[config.mk]
export PLATFORM = asap7
export DESIGN_NAME = bitwise_alu_pipe
export DESIGN_NICKNAME = d
export VERILOG_FILES = /design/src/rtl/bitwise_pkg.sv /design/src/rtl/bitwise_func.sv /design/src/rtl/bitwise_alu_pipe.sv
export SDC_FILE = /design/constraint.sdc
export NUM_CORES = 1
export LEC_CHECK = 0
export ABC_AREA = 0
export BUFFER_PORTS_ARGS = -buffer_cell BUFx2_ASAP7_75t_R
export CAP_MARGIN = 15
export CORE_MARGIN = 0.5
export CORE_UTILIZATION = 40
export CORNER = TC
export CTS_CLUSTER_DIAMETER = 5
export DETAILED_ROUTE_END_ITERATION = 7
export PLACE_DENSITY = 0.56
export REMOVE_ABC_BUFFERS = 1
export SLEW_MARGIN = 20
export SYNTH_ARGS = -nofsm -noshare
export SYNTH_HDL_FRONTEND = slang
export SYNTH_SLANG_ARGS = --single-unit
[constraint.sdc]
# times in ps, capacitances in fF
create_clock -name clk -period 400 [get_ports clk]
set_input_delay 100 -clock clk [delete_from_list [all_inputs] [get_ports clk]]
set_output_delay 100 -clock clk [all_outputs]
set_load 1 [all_outputs]
[src/rtl/bitwise_pkg.sv]
// Op codes and per-bit evaluation shared by the bitwise operation blocks.
// Purely combinational helpers; no state, no handshake.
package bitwise_pkg;

  localparam int OP_W = 3;

  localparam logic [OP_W-1:0] OP_AND   = 3'd0;
  localparam logic [OP_W-1:0] OP_OR    = 3'd1;
  localparam logic [OP_W-1:0] OP_XOR   = 3'd2;
  localparam logic [OP_W-1:0] OP_NOT_A = 3'd3;
  localparam logic [OP_W-1:0] OP_NAND  = 3'd4;
  localparam logic [OP_W-1:0] OP_NOR   = 3'd5;
  localparam logic [OP_W-1:0] OP_XNOR  = 3'd6;
  localparam logic [OP_W-1:0] OP_ANDN  = 3'd7;

  // Single-bit evaluation; every op is bitwise, so callers replicate it per lane.
  function automatic logic bw_eval(input logic [OP_W-1:0] op, input logic a, input logic b);
    logic r;
    r = 1'b0;
    case (op)
      OP_AND:   r = a & b;
      OP_OR:    r = a | b;
      OP_XOR:   r = a ^ b;
      OP_NOT_A: r = ~a;
      OP_NAND:  r = ~(a & b);
      OP_NOR:   r = ~(a | b);
      OP_XNOR:  r = ~(a ^ b);
      OP_ANDN:  r = a & ~b;
      default:  r = 1'b0;
    endcase
    return r;
  endfunction

endpackage

[src/rtl/bitwise_func.sv]
// Combinational 8-op bitwise decoder, zero latency.
// No handshake; result follows op/a/b in the same cycle.
module bitwise_func
  import bitwise_pkg::*;
#(
  parameter int WIDTH = 7
) (
  input  logic [OP_W-1:0]  op,
  input  logic [WIDTH-1:0] a,
  input  logic [WIDTH-1:0] b,
  output logic [WIDTH-1:0] r
);

  for (genvar i = 0; i < WIDTH; i++) begin : g_lane
    assign r[i] = bw_eval(op, a[i], b[i]);
  end

endmodule

[src/rtl/bitwise_alu_pipe.sv]
// 2-stage bitwise ALU with XOR-accumulate packets; accepted beat -> out_valid 2 cycles later.
// Backpressure: global stall, in_ready = !out_valid || out_ready, no skid buffer.
module bitwise_alu_pipe
  import bitwise_pkg::*;
#(
  parameter int WIDTH = 7
) (
  input  logic             clk,
  input  logic             rst,
  input  logic             in_valid,
  output logic             in_ready,
  input  logic [WIDTH-1:0] a,
  input  logic [WIDTH-1:0] b,
  input  logic [OP_W-1:0]  op,
  input  logic             acc_mode,
  input  logic             last,
  output logic             out_valid,
  input  logic             out_ready,
  output logic [WIDTH-1:0] q,
  output logic             zero,
  output logic             parity
);

  logic             advance;
  logic             s1_valid;
  logic [WIDTH-1:0] s1_a;
  logic [WIDTH-1:0] s1_b;
  logic [OP_W-1:0]  s1_op;
  logic             s1_acc;
  logic             s1_last;

  logic [WIDTH-1:0] acc;
  logic             acc_active;

  logic [WIDTH-1:0] r;
  logic [WIDTH-1:0] acc_fold;
  logic             emit;
  logic [WIDTH-1:0] q_next;

  assign advance  = !out_valid || out_ready;
  assign in_ready = advance;

  bitwise_func #(.WIDTH(WIDTH)) u_func (
    .op (s1_op),
    .a  (s1_a),
    .b  (s1_b),
    .r  (r)
  );

  // A packet's first beat seeds the accumulator rather than folding into stale contents.
  always_comb begin
    acc_fold = acc_active ? (acc ^ r) : r;
    emit     = s1_valid && (!s1_acc || s1_last);
    q_next   = q;
    if (emit) begin
      q_next = s1_acc ? acc_fold : r;
    end
  end

  always_ff @(posedge clk) begin
    if (rst) begin
      s1_valid   <= 1'b0;
      s1_a       <= '0;
      s1_b       <= '0;
      s1_op      <= '0;
      s1_acc     <= 1'b0;
      s1_last    <= 1'b0;
      out_valid  <= 1'b0;
      q          <= '0;
      zero       <= 1'b1;
      parity     <= 1'b0;
      acc        <= '0;
      acc_active <= 1'b0;
    end else if (advance) begin
      s1_valid  <= in_valid;
      s1_a      <= a;
      s1_b      <= b;
      s1_op     <= op;
      s1_acc    <= acc_mode;
      s1_last   <= last;
      out_valid <= emit;
      q         <= q_next;
      zero      <= (q_next == '0);
      parity    <= ^q_next;
      if (s1_valid && s1_acc) begin
        if (s1_last) begin
          acc_active <= 1'b0;
        end else begin
          acc        <= acc_fold;
          acc_active <= 1'b1;
        end
      end
    end
  end

endmodule

==> results.md <==
* Status: complete, no violations
* Mapped Area at 42.1 um^2
* Total CTS buffers at 5
* Class of the most critical setup path: reg -> reg
* Port Buffers at 33
* DR pass1 iterations at 4
* Wire length of the first global-routing pass at 1340 um
* Via count at 3058
* Post-CTS sizing at 0
* Minimum clock period after layout at 364 ps
* Slew headroom at 0.340
* Pwr Total at 0.000308 W
* CTS Root Cell: BUFx2
* Die Ht at 11.3 um
* Area added between synthesis and finish at 9.22%
* CP max FO at 32
* Final Setup Violations at 0
* Max Freq at 2750 MHz
* M4 wire len at 56 um
* Clock-pin slew on the worst setup and hold paths at 40 ps
* Static Leakage at 37.7 nW
* Crit path from: s1_op[1]
* Maximum buffer depth of the clock tree at 2
* Initial Util at 0.413
* Via-per-instance ratio at 7.05
* Detail Route M3 WL at 367 um
* Sequential area share after synthesis at 0.263
* Post-synthesis cell type count at 33
* # fillers at 539
* Period utilisation layout at 0.910
* Share of layout cells above drive strength 1 at 0.467
* Crit end category: flip-flop
* GRT Util Overall at 0.0826
* Top_reg_cell synth: DFFHQNx1
* Final Instance Area at 45.9 um^2
* Largest family of logic cells by synthesized area: compound AO/OA/AOI/OAI gates
* Simple-Gate Fraction of Synth Area at 0.227
* Worst-Skew Late Latency at 56 ps
* Setup Buffers After CTS at 0
* Core Area at 102 um^2
* Total negative slack at 0 ps
* H-Tree Depth at 2
* Final wirelength at 811 um
* Measured slew at the worst slew-check pin at 211 ps
* CP Launch Type: flip-flop
* Io pins at 34
* Die X at 11.3 um
* Avg WL per Cell at 1.87 um
* Async SR Flop Fraction at 0
* Ys Warns at 1
* Syn_area_per_cell at 0.124 um^2
* Placed instance area at 45.1 um^2
* Clock tree from TritonCTS: built
* Cell row count at 37
* Largest net degree at the start of global routing at 36
* Routed Antenna Nets at 0
* Setup Skew at 6.01 ps
* Pwr/cell area at 6710 nW/um^2
* GRT overflow at 0
* Highest Signal Layer: M5
* CP required at 440 ps
* Final layout net count at 382
* FF+latch count, synth at 38
* Reg-to-Reg Start: s1_op[1]
* Clock Sinks at 38
* Max-slew violations at 0
* Post-synthesis xor/xnor area fraction at 0.0548
* Mapped Cells at 340
* Vias in the first global route at 2774
* Drc violations at 0
* Routed length on M2 at 370 um
* Worst path arrival time at 404 ps
* Number of diodes at 0
* Gpl congestion at 0.549
* Post-cts hold buffer count at 0
* Hpwl dp at 569 um
* Max IR drop VDD at 0.00204 V
* Final Hold Violating Endpoints at 0
* RSZ-0062 raised after global routing: false
* Worst Hold Class: in -> reg
* Max-capacitance violation count at 0
* Initial drt markers at 81
* Compound-Gate Fraction of Synth Area at 0.336
* DIE AREA at 127 um^2
* Area share of fa/ha/maj cells after synthesis at 0.0187
* Worst hold start: rst
-- final cells by class --
cell class	count	area [um^2]	share of cell area
clock inverter	1	0.0729	0.00159
multi-input combinational	235	26.8	0.582
sequential	38	11.1	0.241
inverter	36	1.59	0.0346
clock buffer	7	0.773	0.0168
tap	74	2.16	0.0470
timing repair buffer	43	3.51	0.0765
-- synthesized netlist by cell type, drive strengths merged, types with 8 or more instances --
| cell | count | area [um^2] |
|---|---|---|
| INV | 36 | 1.59 |
| OR2 | 21 | 1.84 |
| AO21 | 10 | 0.875 |
| AOI211 | 8 | 1.40 |
| OA21 | 9 | 0.919 |
| OA211 | 33 | 3.85 |
| AND2 | 31 | 2.77 |
| NOR2 | 13 | 1.14 |
| OAI21 | 15 | 1.75 |
| DFFHQN | 38 | 11.1 |
| XNOR2 | 13 | 2.13 |
| BUF | 31 | 2.64 |
| NAND2 | 16 | 1.40 |
-- metrics by stage --
step	hold slack, ps	util	cells	setup WS (ps)
floorplan	58.8	-	309	-90.7
finish	51.0	0.451	434	36.0
CTS	50.1	0.451	434	37.4
detailed placement	64.9	0.442	426	43.6
global placement	65.1	0.442	426	45.7
global route	49.2	0.451	434	23.2
-- metal layers --
layer  vias to the layer above  GRT usage
M1                        1229          -
M2                        1665      0.218
M3                         141      0.150
M4                          23     0.0181
M5                           0     0.0177
M6                           0          0
M7                           -          0
-- kinds of logic after synthesis --
| logic type | Yosys count |
|---|---|
| simple gates | 106 |
| compound gates | 109 |
| xor+xnor | 14 |
| flops | 38 |
| buf+inv | 67 |
| fa+ha+maj | 6 |
-- flip-flops by register name, indices dropped and copies added (netlist names) --
name        flops
acc             7
acc_active      1
out_valid       1
parity          1
q               7
s1_a            7
s1_acc          1
s1_b            7
s1_last         1
s1_op           3
s1_valid        1
zero            1
-- layout by cell type, fill, tap and decap left out, types with 2 or more instances in the layout --
master,instances
BUFx2,38
NAND2x1,16
AOI211x1,8
AOI21x1,3
OR3x1,7
BUFx3,6
OA21x2,9
AO221x1,6
AND4x1,6
XNOR2x1,3
AO22x1,7
AND3x1,4
OAI21x1,15
XNOR2x2,10
BUFx10,2
OR2x2,21
DFFHQNx1,38
OA31x2,5
OA211x2,33
AO32x1,6
INVx1,35
NOR2x1,13
OR4x1,7
AO21x1,10
AOI221x1,6
MAJx2,6
AND2x2,30
BUFx6f,4
-- final timing paths --
path	end	slack [ps]	depth (start not counted)
worst max-delay path	parity	36	9
worst min-delay path	q[6]	51	2
worst max register to register	parity	36	9
worst min register to register	q[6]	63	1
-- power breakdown --
part            total, W  internal [W]  switching (W)
clock          0.0000751     0.0000346      0.0000404
sequential      0.000133      0.000123      0.0000106
combinational  0.0000998     0.0000530      0.0000467
total           0.000308      0.000210      0.0000977
-- worst max-delay path, cell delays in order (launching register included) --
cell and delay, ps:
DFFHQNx1 60, BUFx6f 34, XNOR2x2 43, OA21x2 23, AO32x1 42, XNOR2x2 34, AO21x1 28, XNOR2x2 41
XNOR2x1 21, AOI21x1 12
Power figures use the tool's default switching activity.
